--- src/rtl/peripheral_biu_pkg.sv ---
// Shared BIU definitions: arbiter state encoding, TileLink-style burst/size codes
// and a small index-width helper used by the SPRAM arbiter.
package peripheral_biu_pkg;

  typedef enum logic [1:0] {
    IDLE = 2'd0,
    REQ  = 2'd1,
    WAIT = 2'd2
  } arb_state_t;

  // Burst types
  localparam logic [2:0] TL_SINGLE = 3'd0;
  localparam logic [2:0] TL_INCR   = 3'd1;
  localparam logic [2:0] TL_WRAP4  = 3'd2;
  localparam logic [2:0] TL_INCR4  = 3'd3;
  localparam logic [2:0] TL_WRAP8  = 3'd4;
  localparam logic [2:0] TL_INCR8  = 3'd5;
  localparam logic [2:0] TL_WRAP16 = 3'd6;
  localparam logic [2:0] TL_INCR16 = 3'd7;

  // Transfer sizes (log2 of byte count)
  localparam logic [2:0] TL_BYTE  = 3'd0;
  localparam logic [2:0] TL_HWORD = 3'd1;
  localparam logic [2:0] TL_WORD  = 3'd2;
  localparam logic [2:0] TL_DWORD = 3'd3;
  localparam logic [2:0] TL_QWORD = 3'd4;

  // Bits needed to index n items, never less than one.
  function automatic int idx_w(input int n);
    return (n > 1) ? $clog2(n) : 1;
  endfunction

endpackage

--- src/rtl/peripheral_spram_rr_arbiter_tl.sv ---
// Combinational round-robin picker: one-hot grant of the first requester at or
// after the pointer, searching upward with wrap-around.
module peripheral_spram_rr_arbiter_tl #(
  parameter int N  = 2,
  parameter int PW = 1
) (
  input  logic [N-1:0]  req_i,
  input  logic [PW-1:0] ptr_i,
  output logic [N-1:0]  gnt_o
);

  logic          found;
  logic [PW-1:0] idx;

  always_comb begin
    gnt_o = '0;
    found = 1'b0;
    idx   = '0;
    for (int i = 0; i < N; i++) begin
      idx = PW'((int'(ptr_i) + i) % N);
      if (!found && req_i[idx]) begin
        gnt_o[idx] = 1'b1;
        found      = 1'b1;
      end
    end
  end

endmodule

--- src/rtl/peripheral_spram_arbiter_tl.sv ---
// Round-robin arbiter sharing one TileLink-style BIU slave between NUM_MASTERS
// requesters, one outstanding transfer, lock hold and a response watchdog.
module peripheral_spram_arbiter_tl
  import peripheral_biu_pkg::*;
#(
  parameter int XLEN        = 64,
  parameter int PLEN        = 64,
  parameter int NUM_MASTERS = 2,
  parameter int TIMEOUT     = 255
) (
  input  logic                        clk,
  input  logic                        rst,
  input  logic [NUM_MASTERS-1:0]      m_stb_i,
  output logic [NUM_MASTERS-1:0]      m_stb_ack_o,
  input  logic [NUM_MASTERS*PLEN-1:0] m_adri_i,
  input  logic [NUM_MASTERS*3-1:0]    m_size_i,
  input  logic [NUM_MASTERS*3-1:0]    m_type_i,
  input  logic [NUM_MASTERS*3-1:0]    m_prot_i,
  input  logic [NUM_MASTERS-1:0]      m_lock_i,
  input  logic [NUM_MASTERS-1:0]      m_we_i,
  input  logic [NUM_MASTERS*XLEN-1:0] m_d_i,
  output logic [XLEN-1:0]             m_q_o,
  output logic [NUM_MASTERS-1:0]      m_ack_o,
  output logic [NUM_MASTERS-1:0]      m_err_o,
  output logic                        s_stb_o,
  input  logic                        s_stb_ack_i,
  output logic [PLEN-1:0]             s_adri_o,
  output logic [2:0]                  s_size_o,
  output logic [2:0]                  s_type_o,
  output logic [2:0]                  s_prot_o,
  output logic                        s_lock_o,
  output logic                        s_we_o,
  output logic [XLEN-1:0]             s_d_o,
  input  logic [XLEN-1:0]             s_q_i,
  input  logic                        s_ack_i,
  input  logic                        s_err_i,
  output logic [NUM_MASTERS-1:0]      gnt_o
);

  localparam int PTRW = idx_w(NUM_MASTERS);
  localparam int WDW  = idx_w(TIMEOUT + 1);
  localparam logic [WDW-1:0]  WD_LAST = WDW'((TIMEOUT == 0) ? 0 : TIMEOUT - 1);
  localparam logic [PTRW-1:0] LAST_M  = PTRW'(NUM_MASTERS - 1);

  arb_state_t             state_q, state_d;
  logic [NUM_MASTERS-1:0] gnt_q, gnt_d;
  logic [PTRW-1:0]        ptr_q, ptr_d;
  logic [PTRW-1:0]        own_q, own_d;
  logic [WDW-1:0]         wdog_q, wdog_d;

  logic [NUM_MASTERS-1:0] pick;
  logic [PTRW-1:0]        pick_idx;
  logic [PTRW-1:0]        ptr_next;
  logic                   own_stb, own_lock, s_done, wd_fire;

  peripheral_spram_rr_arbiter_tl #(
    .N  (NUM_MASTERS),
    .PW (PTRW)
  ) u_rr (
    .req_i (m_stb_i),
    .ptr_i (ptr_q),
    .gnt_o (pick)
  );

  always_comb begin
    pick_idx = '0;
    for (int i = 0; i < NUM_MASTERS; i++) begin
      if (pick[i]) pick_idx = PTRW'(i);
    end
  end

  assign own_stb  = m_stb_i[own_q];
  assign own_lock = m_lock_i[own_q];
  assign s_done   = s_ack_i | s_err_i;
  assign ptr_next = (own_q == LAST_M) ? '0 : own_q + 1'b1;

  // Fires in the WAIT cycle that would count the TIMEOUT-th unanswered cycle;
  // a slave response arriving in that same cycle still takes precedence.
  assign wd_fire  = (TIMEOUT != 0) && !s_done && (wdog_q == WD_LAST);

  always_ff @(posedge clk) begin
    if (rst) begin
      state_q <= IDLE;
      gnt_q   <= '0;
      ptr_q   <= '0;
      own_q   <= '0;
      wdog_q  <= '0;
    end else begin
      state_q <= state_d;
      gnt_q   <= gnt_d;
      ptr_q   <= ptr_d;
      own_q   <= own_d;
      wdog_q  <= wdog_d;
    end
  end

  always_comb begin
    state_d = state_q;
    gnt_d   = gnt_q;
    ptr_d   = ptr_q;
    own_d   = own_q;
    wdog_d  = wdog_q;
    unique case (state_q)
      IDLE: begin
        if (|m_stb_i) begin
          state_d = REQ;
          gnt_d   = pick;
          own_d   = pick_idx;
        end
      end
      REQ: begin
        if (!own_stb) begin
          state_d = IDLE;
          gnt_d   = '0;
        end else if (s_stb_ack_i) begin
          state_d = WAIT;
          wdog_d  = '0;
        end
      end
      WAIT: begin
        if (s_done) begin
          if (own_lock && own_stb) begin
            state_d = REQ;
          end else begin
            state_d = IDLE;
            gnt_d   = '0;
            ptr_d   = ptr_next;
          end
        end else if (wd_fire) begin
          state_d = IDLE;
          gnt_d   = '0;
          ptr_d   = ptr_next;
        end else if (TIMEOUT != 0) begin
          wdog_d = wdog_q + 1'b1;
        end
      end
      default: begin
        state_d = IDLE;
        gnt_d   = '0;
      end
    endcase
  end

  // The owner mux is AND-OR on the one-hot grant, so everything reads zero when idle.
  always_comb begin
    s_adri_o = '0;
    s_size_o = '0;
    s_type_o = '0;
    s_prot_o = '0;
    s_lock_o = 1'b0;
    s_we_o   = 1'b0;
    s_d_o    = '0;
    for (int i = 0; i < NUM_MASTERS; i++) begin
      if (gnt_q[i]) begin
        s_adri_o = s_adri_o | m_adri_i[i*PLEN +: PLEN];
        s_size_o = s_size_o | m_size_i[i*3 +: 3];
        s_type_o = s_type_o | m_type_i[i*3 +: 3];
        s_prot_o = s_prot_o | m_prot_i[i*3 +: 3];
        s_lock_o = s_lock_o | m_lock_i[i];
        s_we_o   = s_we_o | m_we_i[i];
        s_d_o    = s_d_o | m_d_i[i*XLEN +: XLEN];
      end
    end
  end

  always_comb begin
    s_stb_o     = 1'b0;
    m_stb_ack_o = '0;
    m_ack_o     = '0;
    m_err_o     = '0;
    m_q_o       = '0;
    if (state_q == REQ) begin
      s_stb_o     = own_stb;
      m_stb_ack_o = gnt_q & {NUM_MASTERS{s_stb_ack_i}};
    end
    if (state_q == WAIT) begin
      m_q_o = s_q_i;
      if (s_err_i || wd_fire) m_err_o = gnt_q;
      else if (s_ack_i)       m_ack_o = gnt_q;
    end
  end

  assign gnt_o = gnt_q;

endmodule

--- config.mk ---
export PLATFORM = asap7
export DESIGN_NAME = peripheral_spram_arbiter_tl
export DESIGN_NICKNAME = d
export VERILOG_FILES = /design/src/rtl/peripheral_biu_pkg.sv /design/src/rtl/peripheral_spram_rr_arbiter_tl.sv /design/src/rtl/peripheral_spram_arbiter_tl.sv
export SDC_FILE = /design/constraint.sdc
export NUM_CORES = 1
export LEC_CHECK = 0
export ABC_CLOCK_PERIOD_IN_PS = 670
export BUFFER_PORTS_ARGS = -buffer_cell BUFx2_ASAP7_75t_R
export CORE_AREA = 0.5 0.5 18.7 18.9
export CORNER = TC
export CTS_CLUSTER_DIAMETER = 10
export DETAILED_ROUTE_END_ITERATION = 8
export DIE_AREA = 0 0 19.2 19.4
export GPL_ROUTABILITY_DRIVEN = 0
export PLACE_DENSITY_LB_ADDON = 0.3
export RECOVER_POWER = 25
export SLEW_MARGIN = 40
export SYNTH_ARGS = -nofsm -noshare
export SYNTH_HDL_FRONTEND = slang
export SYNTH_SLANG_ARGS = --single-unit
--- constraint.sdc ---
# times in ps, capacitances in fF
create_clock -name clk -period 670 [get_ports clk]
set_clock_uncertainty 15 [all_clocks]
set_input_delay 67 -clock clk [delete_from_list [all_inputs] [get_ports clk]]
set_output_delay 67 -clock clk [all_outputs]
set_load 5 [all_outputs]
After elaboration in Yosys (flattened, before gate mapping)
Index checks and enable logic that the tools add are counted.
Widths: inputs -> output; s select.

storage, ports and cells
  flip-flop bits (word level) = 14
  bits in latches = 0
  bits in writable memories = 0
  memory bits (read-only) = 0
  output and inout bits = 212
  logic and storage cells = 112
  memories kept = 0

operators by class
  $add $sub $neg = 3
  $mul = 0
  divide/modulo/power cells = 0
  magnitude comparators = 5
  eq/ne operators = 13
  shift-type cells = 0
  mux-type cells = 59
  bitwise gates (word level) = 10
  reductions and logical operators = 17

operators by type and width
  kind                 number
  $mux 64              5
  $or 64x64->64        2
  $mux 2               17
  $mux 8               4
  $mux 1               22
  $mux 3               6
  $pmux 8 s2           1
  $ne 2x2->1 const B   7
  $pmux 2 s3           2
  $ne 3x3->1 const B   3
  $or 3x3->3           3
  $add 8x1->8 const B  1
  $eq 8x8->1 const B   1
  $lt 1x2->1 const B   3
  $reduce_and 3->1     2
  $logic_and 1x1->1    5
  $reduce_and 5->1     1
  $reduce_and 4->1     1
  $reduce_bool 2->1    2
  $or 1x1->1           3
  $add 1x1->1 const B  2
  $and 2x2->2          1
  $demux 1 s1          2
  $eq 2x1->1 const B   1
  8 further kinds      10

Depth between registers and ports, before layout
Gate-level depths: netlist of run 1.

  depth after elaboration = 9
  depth in mapped cells = 6
  gate-level depth less buffers = 5

Hierarchy
A second synthesis of run 1 with hierarchy kept.

unflattened totals
  cell total of the unflattened synthesis = 357
  area, all modules = 39.949 sq um

by module, submodules not included
  module                          times used  cells each  area each (sq um)  seq. area each (sq um)
  peripheral_spram_arbiter_tl     1           354         39.672             4.082
  peripheral_spram_rr_arbiter_tl  1           3           0.277              0.000

Worst setup path after synthesis of run 1
No wires, ideal clock.

  kind = reg2out
  start = reg wdog_q[3]
  end = out m_err_o[0]
  data arrival time = 224.8 ps
  setup slack = 363.2 ps
  stages on the path, launching flop included = 5
  buffers on the path = 0
  cells stage by stage = DFFHQNx1 OR4x1 OR4x2 OAI21x1 AND3x1

on the way
  cells in the longest elaborated chain, start to end = 5

ends and longest elaborated chain
  what                    RTL line                            text
  from (decl)             peripheral_spram_arbiter_tl.sv:49   logic [WDW-1:0] wdog_q, wdog_d;
  from (signal assigned)  peripheral_spram_arbiter_tl.sv:93   wdog_q <= wdog_d;
  $eq 8x8->1              peripheral_spram_arbiter_tl.sv:79   assign wd_fire = (TIMEOUT != 0) && !s_done && (wdog_q == WD_LAST);
  $logic_and 1x1->1       peripheral_spram_arbiter_tl.sv:79
  $logic_or 1x1->1        peripheral_spram_arbiter_tl.sv:178  if (s_err_i || wd_fire) m_err_o = gnt_q;
  $mux 2                  peripheral_spram_arbiter_tl.sv:178
  $mux 2                  peripheral_spram_arbiter_tl.sv:176  if (state_q == WAIT) begin
  to (decl)               peripheral_spram_arbiter_tl.sv:24   output logic [NUM_MASTERS-1:0] m_err_o,

No other way between the ends.

Final worst setup path of run 1
  start = reg state_q[1]
  end = out m_ack_o[1]

on the way
  cells in the longest elaborated chain, start to end = 2

ends and longest elaborated chain
  what                    RTL line                            text
  from (decl)             peripheral_spram_arbiter_tl.sv:45   arb_state_t state_q, state_d;
  from (signal assigned)  peripheral_spram_arbiter_tl.sv:89   state_q <= state_d;
  $eq 2x2->1              peripheral_spram_arbiter_tl.sv:176
  $mux 2                  peripheral_spram_arbiter_tl.sv:176
  to (decl)               peripheral_spram_arbiter_tl.sv:23   output logic [NUM_MASTERS-1:0] m_ack_o,

No other way between the ends.

==> results of run 1 <==
path summary, 6_finish.rpt:
kind | startpoint | to | slack (ps) | cells past startpoint
setup reg to reg | state_q[1]$_SDFFE_PP0P_ | wdog_q[1]$_SDFFE_PP0P_ | 218 | 5
setup / recovery | state_q[1]$_SDFFE_PP0P_ | m_ack_o[1] | 137 | 4
hold / removal | rst | gnt_o[1]$_SDFFE_PP0P_ | 26 | 2
hold reg to reg | wdog_q[5]$_SDFFE_PP0P_ | wdog_q[5]$_SDFFE_PP0P_ | 47 | 1
sequential cells by signal (all words and copies together), names as in the netlist:
name     count
gnt_o        2
own_q        1
ptr_q        1
state_q      2
wdog_q       8
power by group:
part / internal (mW) / switching [mW]
Combinational: 0.0659 / 0.0838
Sequential: 0.0256 / 0.00114
Clock: 0.0108 / 0.00911
area by class of cell:
| class | instances | area [sq um] |
|---|---|---|
| Timing Repair Buffer | 566 | 42.1 |
| Clock buffer | 4 | 0.423 |
| Sequential cell | 14 | 4.08 |
| Tap cell | 136 | 3.97 |
| Inverter | 15 | 0.656 |
| Fill cell | 1562 | 250 |
| Multi-Input combinational cell | 283 | 32.1 |
cell families after synthesis:
logic type	Yosys count
compound gates	167
xor+xnor	1
flops	14
simple gates	115
buf+inv	61
metrics by stage:
stage          power (mW)  hold slack, ps
3_3_place_gp        0.176            46.8
6_report            0.196            26.1
3_5_place_dp        0.176            46.8
5_1_grt             0.204            27.2
4_1_cts             0.195            27.7
2_1_floorplan       0.110            44.5
cell usage in the layout, fill, tap and decap left out, types with 2 or more instances in the layout:
master    netlist  final
BUFx2          44    562
AO22x1        139    139
AND3x1         73     74
INVx1          15     15
DFFHQNx1       14     14
AND2x2          9      9
OR3x1           9      9
OA21x2          8      8
AND4x1          5      5
OR2x2           5      5
OAI21x1         5      5
NOR2x1          4      4
NAND2x1         4      4
AO21x1          3      3
BUFx4           0      3
AOI21x1         2      2
OR4x1           2      2
OAI22x1         2      2
OA211x2         2      2
BUFx16f         0      2
routing by layer:
layer  GRT usage, %  vias to the layer above
M3             14.1                      771
M5             4.96                        4
M2             18.0                     3154
M7                0                        -
M4             6.07                      380
M6                0                        2
M1                -                     2481
worst reg2reg max path: cells and delay by family (launching register included):
kind | cells | stage delay [ps]
buffers and inverters | 1 | 200
and+or+nand+nor | 2 | 104
DFF | 1 | 67
AOI/OAI and AO/OA | 2 | 59
==> run_results.csv, run 1 <==
group,metric,value,unit
status,status,"finished with violations",
status,violations,"capacitance limit, slew limit",
power_and_ir_drop,leakage,78.5,nW
synthesis,synth_cells,358,
route,antenna_left,0,
synthesis,synth_fa_ha_area_share,0,%
floorplanning,start_util,12.1,%
global_route,overflow,0,
final_layout,final_core_util,25.0,%
synthesis,synth_xor_xnor_area_share,0.398,%
synthesis,synth_top_area_cell,"AO22x1",
placement,place_worst_setup_slack,328,ps
power_and_ir_drop,irDropWorstVdd,633,uV
synthesis,synth-seq-cells,14,
route,dr_wl_m4,520,um
route,viasPerCell,6.67,
setup_path,path_class,"flop to primary output",
route,m2_length,988,um
synthesis,synth_async_sr_flop_share,0,%
global_route,first_global_vias,6299,
synthesis,synth-compound-area-share,53.7,%
route,num_vias,6792,
setup_path,crit_path_end_kind,"primary output",
global_route,grt_usage,8.64,%
clock_tree,cts_hold_buffers,0,
route,wl_per_cell,2.85,um
synthesis,synthesis.area,40.3,sq um
setup_path,crit_family,"buffers and inverters",
worst_hold_path,hold_class,"input port to flop",
synthesis,syn_avg_cell_area,0.113,sq um
clock_tree,cts-root-buf,"BUFx4",
route,routed_wirelength,2900,um
power_and_ir_drop,power.density,2360,mW/mm^2
floorplanning,die_h,19.4,um
clock_tree,cts_num_sinks,14,
clock_tree,clockBufferDepth,2,
sta,fin_crit_sh,79.5,%
placement,dp_hpwl,2530,um
final_layout,design_area,83.4,sq um
floorplanning,io_pins,561,
global_route,grt_pass1_wl,3870,um
setup_path,arrival,451,ps
route,post-route-drc-count,0,
clock_tree,htreeDepth,1,
floorplanning,die_w,19.2,um
setup_path,required,588,ps
final_layout,drive_above_1_share,67.8,%
route,first_pass_iters,4,
synthesis,synthTopCellsByCount,"AO22x1 (139), AND3x1 (73), BUFx2 (44)",
floorplanning,core-area,333,sq um
sta,hold_violations,0,
synthesis,synth_cell_types,31,
sta,min_period,533,ps
synthesis,yosysSeqAreaShare,10.1,%
placement,dp.cells,1011,
clock_tree,insertion_delay,51,ps
final_layout,nets,1232,
floorplanning,rows,68,
final_layout,diodes,0,
synthesis,synth_nets,707,
setup_path,crit_path_cell_trace,"INVx1 -> AND2x4 -> AND4x1 -> BUFx2",
run,drv_cap,1,
sta,setup_viol,0,
clock_tree,cts_tree,"done",
final_layout,area_delta_synth_final,107,%
synthesis,yosysWarnings,1,
clock_tree,post_cts_resized,0,
sta,fmax,1.88,GHz
sta,setup_tns,0,ps
placement,port_buffers,560,
clock_tree,numCtsBuffers,3,
sta,maxSlewViolCount,71,
setup_path,critPathMaxFanout,70,
setup_path,crit_slowest_cell,"INVx1",
sta,grt_setup_unrepaired,"no",
synthesis,synth_area_leaders,"AO22x1 (45%), AND3x1 (16%), DFFHQNx1 (10%)",
synthesis,synth.top_cell.area_share,45.2,%
final_layout,finalNonFillerCells,1018,
synthesis,synthMostInstantiatedCell,"AO22x1",
sta,timing.slew.headroom,-45.6,%
clock_tree,cts_setup_buffers,0,
floorplanning,die-area,372,sq um
placement,dpl-instance-area,82.1,sq um
route,top_layer,"M7",
route,drtIter0Drc,125,
clock_tree,path_clk_slew,20,ps
synthesis,synthFlopType,"DFFHQNx1",
synthesis,synth_comb_area_leader,"compound AO/OA/AOI/OAI gates",
sta,tightestPinTransition,466,ps
setup_path,critPathLaunchType,"flop",
sta,setup_slack,137,ps
global_route,grt_start_max_net_pins,128,
setup_path,cp_num_buf_inv,2,
synthesis,synth-simple-area-share,25.5,%
route,wl_m3,1080,um
setup_path,critPathMaxStageDelay,199,ps
(Power assumes the default switching activity.)
==> run 2: changes to the inputs <==
- ABC_CLOCK_PERIOD_IN_PS: 670 -> 480
- CORE_AREA: 0.5 0.5 18.7 18.9 -> 0.5 0.5 18.6 18.8
- DIE_AREA: 0 0 19.2 19.4 -> 0 0 19.1 19.3
- clock period: 670 -> 480 ps (I/O delays scaled with it)
==> run 2 against run 1 <==
Final cell count did not move. Critical path type unchanged. Via count grew 0.54%. Wire length rose by 3.3%. Combinational power increased by 38%. Critical endpoint is now s_d_o[51]. Clock power is 36% higher. Die area fell by 1.0%. Critical path depth increased by 2. Utilization up 0.51 points. The run now ends clean. Worst setup slack worse by 58 ps. Non-clock buffer count up 2. Cell area is essentially flat. Worst hold slack lost 16 ps.
==> run_results.csv, run 2 (synthesized netlist as in run 1, its figures left out) <==
group,metric,value,unit
setup_path,crit_slowest_cell,"DFFHQNx1",
final_layout,nets,1234,
global_route,grt_pass1_wl,3970,um
route,viasPerCell,6.71,
floorplanning,io_pins,561,
floorplanning,die_w,19.1,um
setup_path,crit_path_end_kind,"primary output",
clock_tree,cts-root-buf,"BUFx4",
sta,setup_slack,79.2,ps
status,status,"complete, no violations",
sta,hold_ws,10.2,ps
power_and_ir_drop,leakage,78.5,nW
clock_tree,post_cts_resized,0,
clock_tree,clockBufferDepth,2,
global_route,grt_start_max_net_pins,109,
final_layout,design_area,83.3,sq um
setup_path,crit_family,"buffers and inverters",
sta,fin_crit_sh,83.5,%
setup_path,critPathLaunchType,"flop",
sta,hold_violations,0,
route,wl_per_cell,2.95,um
route,first_pass_iters,4,
clock_tree,htreeDepth,1,
setup_path,critPathMaxFanout,28,
sta,tightestPinTransition,212,ps
clock_tree,cts_tree,"done",
final_layout,drive_above_1_share,68.1,%
setup_path,path_class,"flop to primary output",
power_and_ir_drop,irDropWorstVdd,829,uV
placement,port_buffers,560,
setup_path,r2r_slack,142,ps
clock_tree,cts_num_sinks,14,
floorplanning,start_util,12.4,%
final_layout,largest_reg_flops,8,
floorplanning,die_h,19.3,um
route,antenna_left,0,
final_layout,area_delta_synth_final,107,%
setup_path,arrival,338,ps
worst_hold_path,hold_class,"input port to flop",
placement,dpl-instance-area,82.5,sq um
clock_tree,path_clk_slew,19,ps
global_route,first_global_vias,6258,
placement,place_worst_setup_slack,141,ps
run,drv_cap,0,
setup_path,crit_path_cell_trace,"INVx1 -> BUFx12 -> BUFx12 -> BUFx3 -> AO22x1 -> BUFx2",
clock_tree,insertion_delay,50,ps
setup_path,reg2reg_to,"wdog_q[1]$_SDFFE_PP0P_",
worst_hold_path,worstHoldStart,"rst",
floorplanning,rows,67,
global_route,overflow,0,
final_layout,layout_commonest_cell,"BUFx2",
sta,maxSlewViolCount,0,
sta,timing.slew.headroom,33.7,%
route,post-route-drc-count,0,
setup_path,required,417,ps
route,num_vias,6829,
global_route,grt_usage,9.01,%
floorplanning,die-area,369,sq um
floorplanning,core-area,326,sq um
worst_hold_path,min_delay_path_depth,2,
power_and_ir_drop,power.density,3270,mW/mm^2
final_layout,final.fill_count,1572,
final_layout,layout_common_cells,"BUFx2 (560), AO22x1 (139), AND3x1 (74)",
placement,dp_hpwl,2590,um
final_layout,top_register,"wdog_q",
setup_path,critPathMaxStageDelay,56,ps
sta,setup_tns,0,ps
worst_hold_path,hold-path-endpoint,"wdog_q[5]$_SDFFE_PP0P_",
setup_path,cp_num_buf_inv,5,
setup_path,worstRegToRegCells,5,
setup_path,timing.critical_path.mode_cell,"BUFx12",
setup_path,r2r_start,"state_q[0]$_SDFFE_PP0P_",
final_layout,diodes,0,
sta,fmax,2.49,GHz
sta,grt_setup_unrepaired,"no",
sta,min_period,401,ps
route,routed_wirelength,3000,um
sta,setup_viol,0,
route,drtIter0Drc,95,
clock_tree,cts_hold_buffers,0,
clock_tree,cts_setup_buffers,0,
clock_tree,numCtsBuffers,3,
[run 2: cell count changes in the layout (fill, tap and decap cells not counted), sizes merged]
cell,delta
BUF,+2
[run 2: routing by layer]
metal	GRT usage (%)	wire [um]	vias to the layer above
M1	-	-	2485
M2	19.7	1070	3259
M3	14.2	1090	736
M4	7.06	547	349
M5	3.85	301	0
M6	0	0	0
M7	0	0	-
[run 2: final cells by class]
type                            instances  area, sq um  area share (%)
Multi-Input combinational cell        283         32.1            38.5
Timing Repair Buffer                  568         42.1            50.5
Clock buffer                            4        0.423           0.508
Inverter                               15        0.685           0.823
Sequential cell                        14         4.08            4.90
Tap cell                              134         3.91            4.69
[run 2: worst register-to-register path: stages (launching register included)]
cell and delay (ps):
DFFHQNx1 126, INVx1 41, AND3x1 48, AO32x1 43, AND4x1 33, OA21x2 22
[run 2: worst max path at each step]
stage | to | slack [ps] | from | cells after the start
after floorplan | m_err_o[0] | 192 | wdog_q[3]$_SDFFE_PP0P_ | 4
after global placement | s_d_o[59] | 144 | gnt_o[1]$_SDFFE_PP0P_ | 4
after detailed placement | s_d_o[59] | 141 | gnt_o[1]$_SDFFE_PP0P_ | 4
after CTS | s_d_o[59] | 84 | gnt_o[1]$_SDFFE_PP0P_ | 4
after global routing | s_d_o[51] | 67 | gnt_o[1]$_SDFFE_PP0P_ | 6
final | s_d_o[51] | 79 | gnt_o[1]$_SDFFE_PP0P_ | 6
[run 2: power breakdown]
part | switching (mW) | internal, mW
Sequential | 0.00311 | 0.0358
Combinational | 0.116 | 0.0907
Clock | 0.0119 | 0.0151
[run 2: through the flow]
stage               cells  utilization [%]  total power, mW
finish               1018             25.5            0.273
global route         1018             25.5            0.283
CTS                  1016             25.4            0.274
detailed placement   1012             25.3            0.247
global placement     1012             25.3            0.247
floorplan             358                -            0.154
==> run 3: changes to the inputs <==
- ABC_CLOCK_PERIOD_IN_PS: 480 -> 400
- CORE_AREA: 0.5 0.5 18.6 18.8 -> 0.5 0.5 18.7 18.9
- DIE_AREA: 0 0 19.1 19.3 -> 0 0 19.2 19.4
- clock period: 480 -> 400 ps (I/O delays scaled with it)
==> run 3 against run 2 <==
Critical path depth is 3 lower. Sequential share of layout area hardly changed. Sequential power is 16% higher. Non-clock buffer count is 3 lower. Final cell count hardly changed.
==> run_results.csv, run 3 (synthesized netlist as in run 1, its figures left out) <==
group,metric,value,unit
final_layout,largest_reg_flops,8,
setup_path,crit_path_cell_trace,"BUFx3 -> AND3x1 -> BUFx2",
setup_path,path_class,"flop to primary output",
power_and_ir_drop,power.density,3910,mW/mm^2
setup_path,crit_slowest_cell,"DFFHQNx1",
route,num_vias,6809,
clock_tree,htreeDepth,1,
placement,dpl-instance-area,82.4,sq um
sta,timing.slew.headroom,38.7,%
sta,setup_tns,0,ps
setup_path,cp_num_buf_inv,2,
setup_path,reg2reg_to,"wdog_q[7]$_SDFFE_PP0P_",
floorplanning,rows,68,
final_layout,final.fill_count,1595,
clock_tree,path_clk_slew,19,ps
final_layout,final_core_util,24.8,%
floorplanning,die-area,372,sq um
route,drtIter0Drc,148,
final_layout,top_register,"wdog_q",
final_layout,design_area,82.7,sq um
setup_path,r2r_slack,110,ps
sta,setup_viol,0,
placement,dp_hpwl,2430,um
clock_tree,cts_hold_buffers,0,
sta,tightestPinTransition,196,ps
placement,port_buffers,560,
clock_tree,cts_num_sinks,14,
setup_path,worstSetupStartpoint,"state_q[0]$_SDFFE_PP0P_",
route,viasPerCell,6.70,
setup_path,r2r_start,"wdog_q[3]$_SDFFE_PP0P_",
sta,min_period,386,ps
global_route,first_global_vias,6200,
power_and_ir_drop,leakage,77.0,nW
power_and_ir_drop,power.total,0.324,mW
route,antenna_left,0,
route,routed_wirelength,2800,um
final_layout,area_delta_synth_final,105,%
final_layout,diodes,0,
final_layout,drive_above_1_share,68.0,%
sta,fmax,2.59,GHz
global_route,grt_pass1_wl,3770,um
global_route,overflow,0,
route,post-route-drc-count,0,
setup_path,required,345,ps
floorplanning,io_pins,561,
power_and_ir_drop,irDropWorstVdd,1010,uV
clock_tree,cts_tree,"done",
setup_path,critPathMaxStageDelay,88,ps
floorplanning,core-area,333,sq um
clock_tree,cts_setup_buffers,0,
setup_path,cp_num_cells,3,
setup_path,worstRegToRegCells,5,
final_layout,layout_commonest_cell,"BUFx2",
floorplanning,die_w,19.2,um
setup_path,critPathLaunchType,"flop",
floorplanning,die_h,19.4,um
final_layout,layout_common_cells,"BUFx2 (560), AO22x1 (139), AND3x1 (74)",
clock_tree,cts-root-buf,"BUFx4",
sta,maxSlewViolCount,0,
global_route,grt_usage,8.31,%
sta,grt_setup_unrepaired,"no",
sta,hold_violations,0,
clock_tree,post_cts_resized,0,
sta,fin_crit_sh,96.5,%
route,wl_per_cell,2.76,um
worst_hold_path,hold_class,"input port to flop",
clock_tree,numCtsBuffers,3,
setup_path,critPathMaxFanout,64,
route,first_pass_iters,4,
clock_tree,clockBufferDepth,2,
sta,hold_ws,2.19,ps
setup_path,arrival,331,ps
clock_tree,insertion_delay,49,ps
setup_path,crit_end,"m_q_o[6]",
setup_path,crit_path_end_kind,"primary output",
status,status,"complete, no violations",
floorplanning,start_util,12.1,%
run,drv_cap,0,
setup_path,crit_family,"buffers and inverters",
global_route,grt_start_max_net_pins,133,
final_layout,nets,1231,
==> run 3: changes by cell type in the layout (fill, tap and decap cells not counted), sizes merged <==
cell  previous run  this run
BUF            572       569
==> run 3: power by group <==
part	internal, mW	switching [mW]
registers	0.0430	0.00198
logic	0.107	0.140
clock network	0.0181	0.0135
total	0.168	0.155
==> run 3: worst reg2reg max path, stage by stage (launching register included) <==
cell	delay, ps
DFFHQNx1	69
OR4x1	48
OR4x1	59
AO32x1	46
OA21x2	25
AOI221x1	16
==> run 3: per-layer routing <==
metal  track usage [%]  vias up  wire length, um
M1                   -     2479                -
M2                18.3     3251             1020
M3                13.5      718             1050
M4                5.17      359              448
M5                4.48        2              286
M6                   0        0                0
M7                   0        -                0
==> run 3: metrics by stage <==
stage | setup WS [ps] | instances
after floorplan | 120 | 358
after global placement | 103 | 1013
after detailed placement | 102 | 1013
after CTS | 46.7 | 1017
after global routing | 14.1 | 1017
final | 14.0 | 1017
==> run 3: worst min-delay path by stage <==
stage	startpoint	endpoint	slack [ps]	cells after the start
after floorplan	m_stb_i[1]	gnt_o[0]$_SDFFE_PP0P_	40	3
final	rst	gnt_o[0]$_SDFFE_PP0P_	2	2
after global routing	rst	gnt_o[0]$_SDFFE_PP0P_	2	2
after detailed placement	wdog_q[5]$_SDFFE_PP0P_	wdog_q[5]$_SDFFE_PP0P_	47	1
after CTS	rst	gnt_o[0]$_SDFFE_PP0P_	2	2
after global placement	wdog_q[5]$_SDFFE_PP0P_	wdog_q[5]$_SDFFE_PP0P_	48	1
==> run 3: area by class of cell <==
type | count | area, sq um | area share [%]
flip-flops and latches | 14 | 4.08 | 4.94
inverters | 15 | 0.700 | 0.846
clock buffers | 4 | 0.423 | 0.511
repair buffers | 565 | 41.5 | 50.2
multi-input cells | 283 | 32.0 | 38.7
well taps | 136 | 3.97 | 4.80
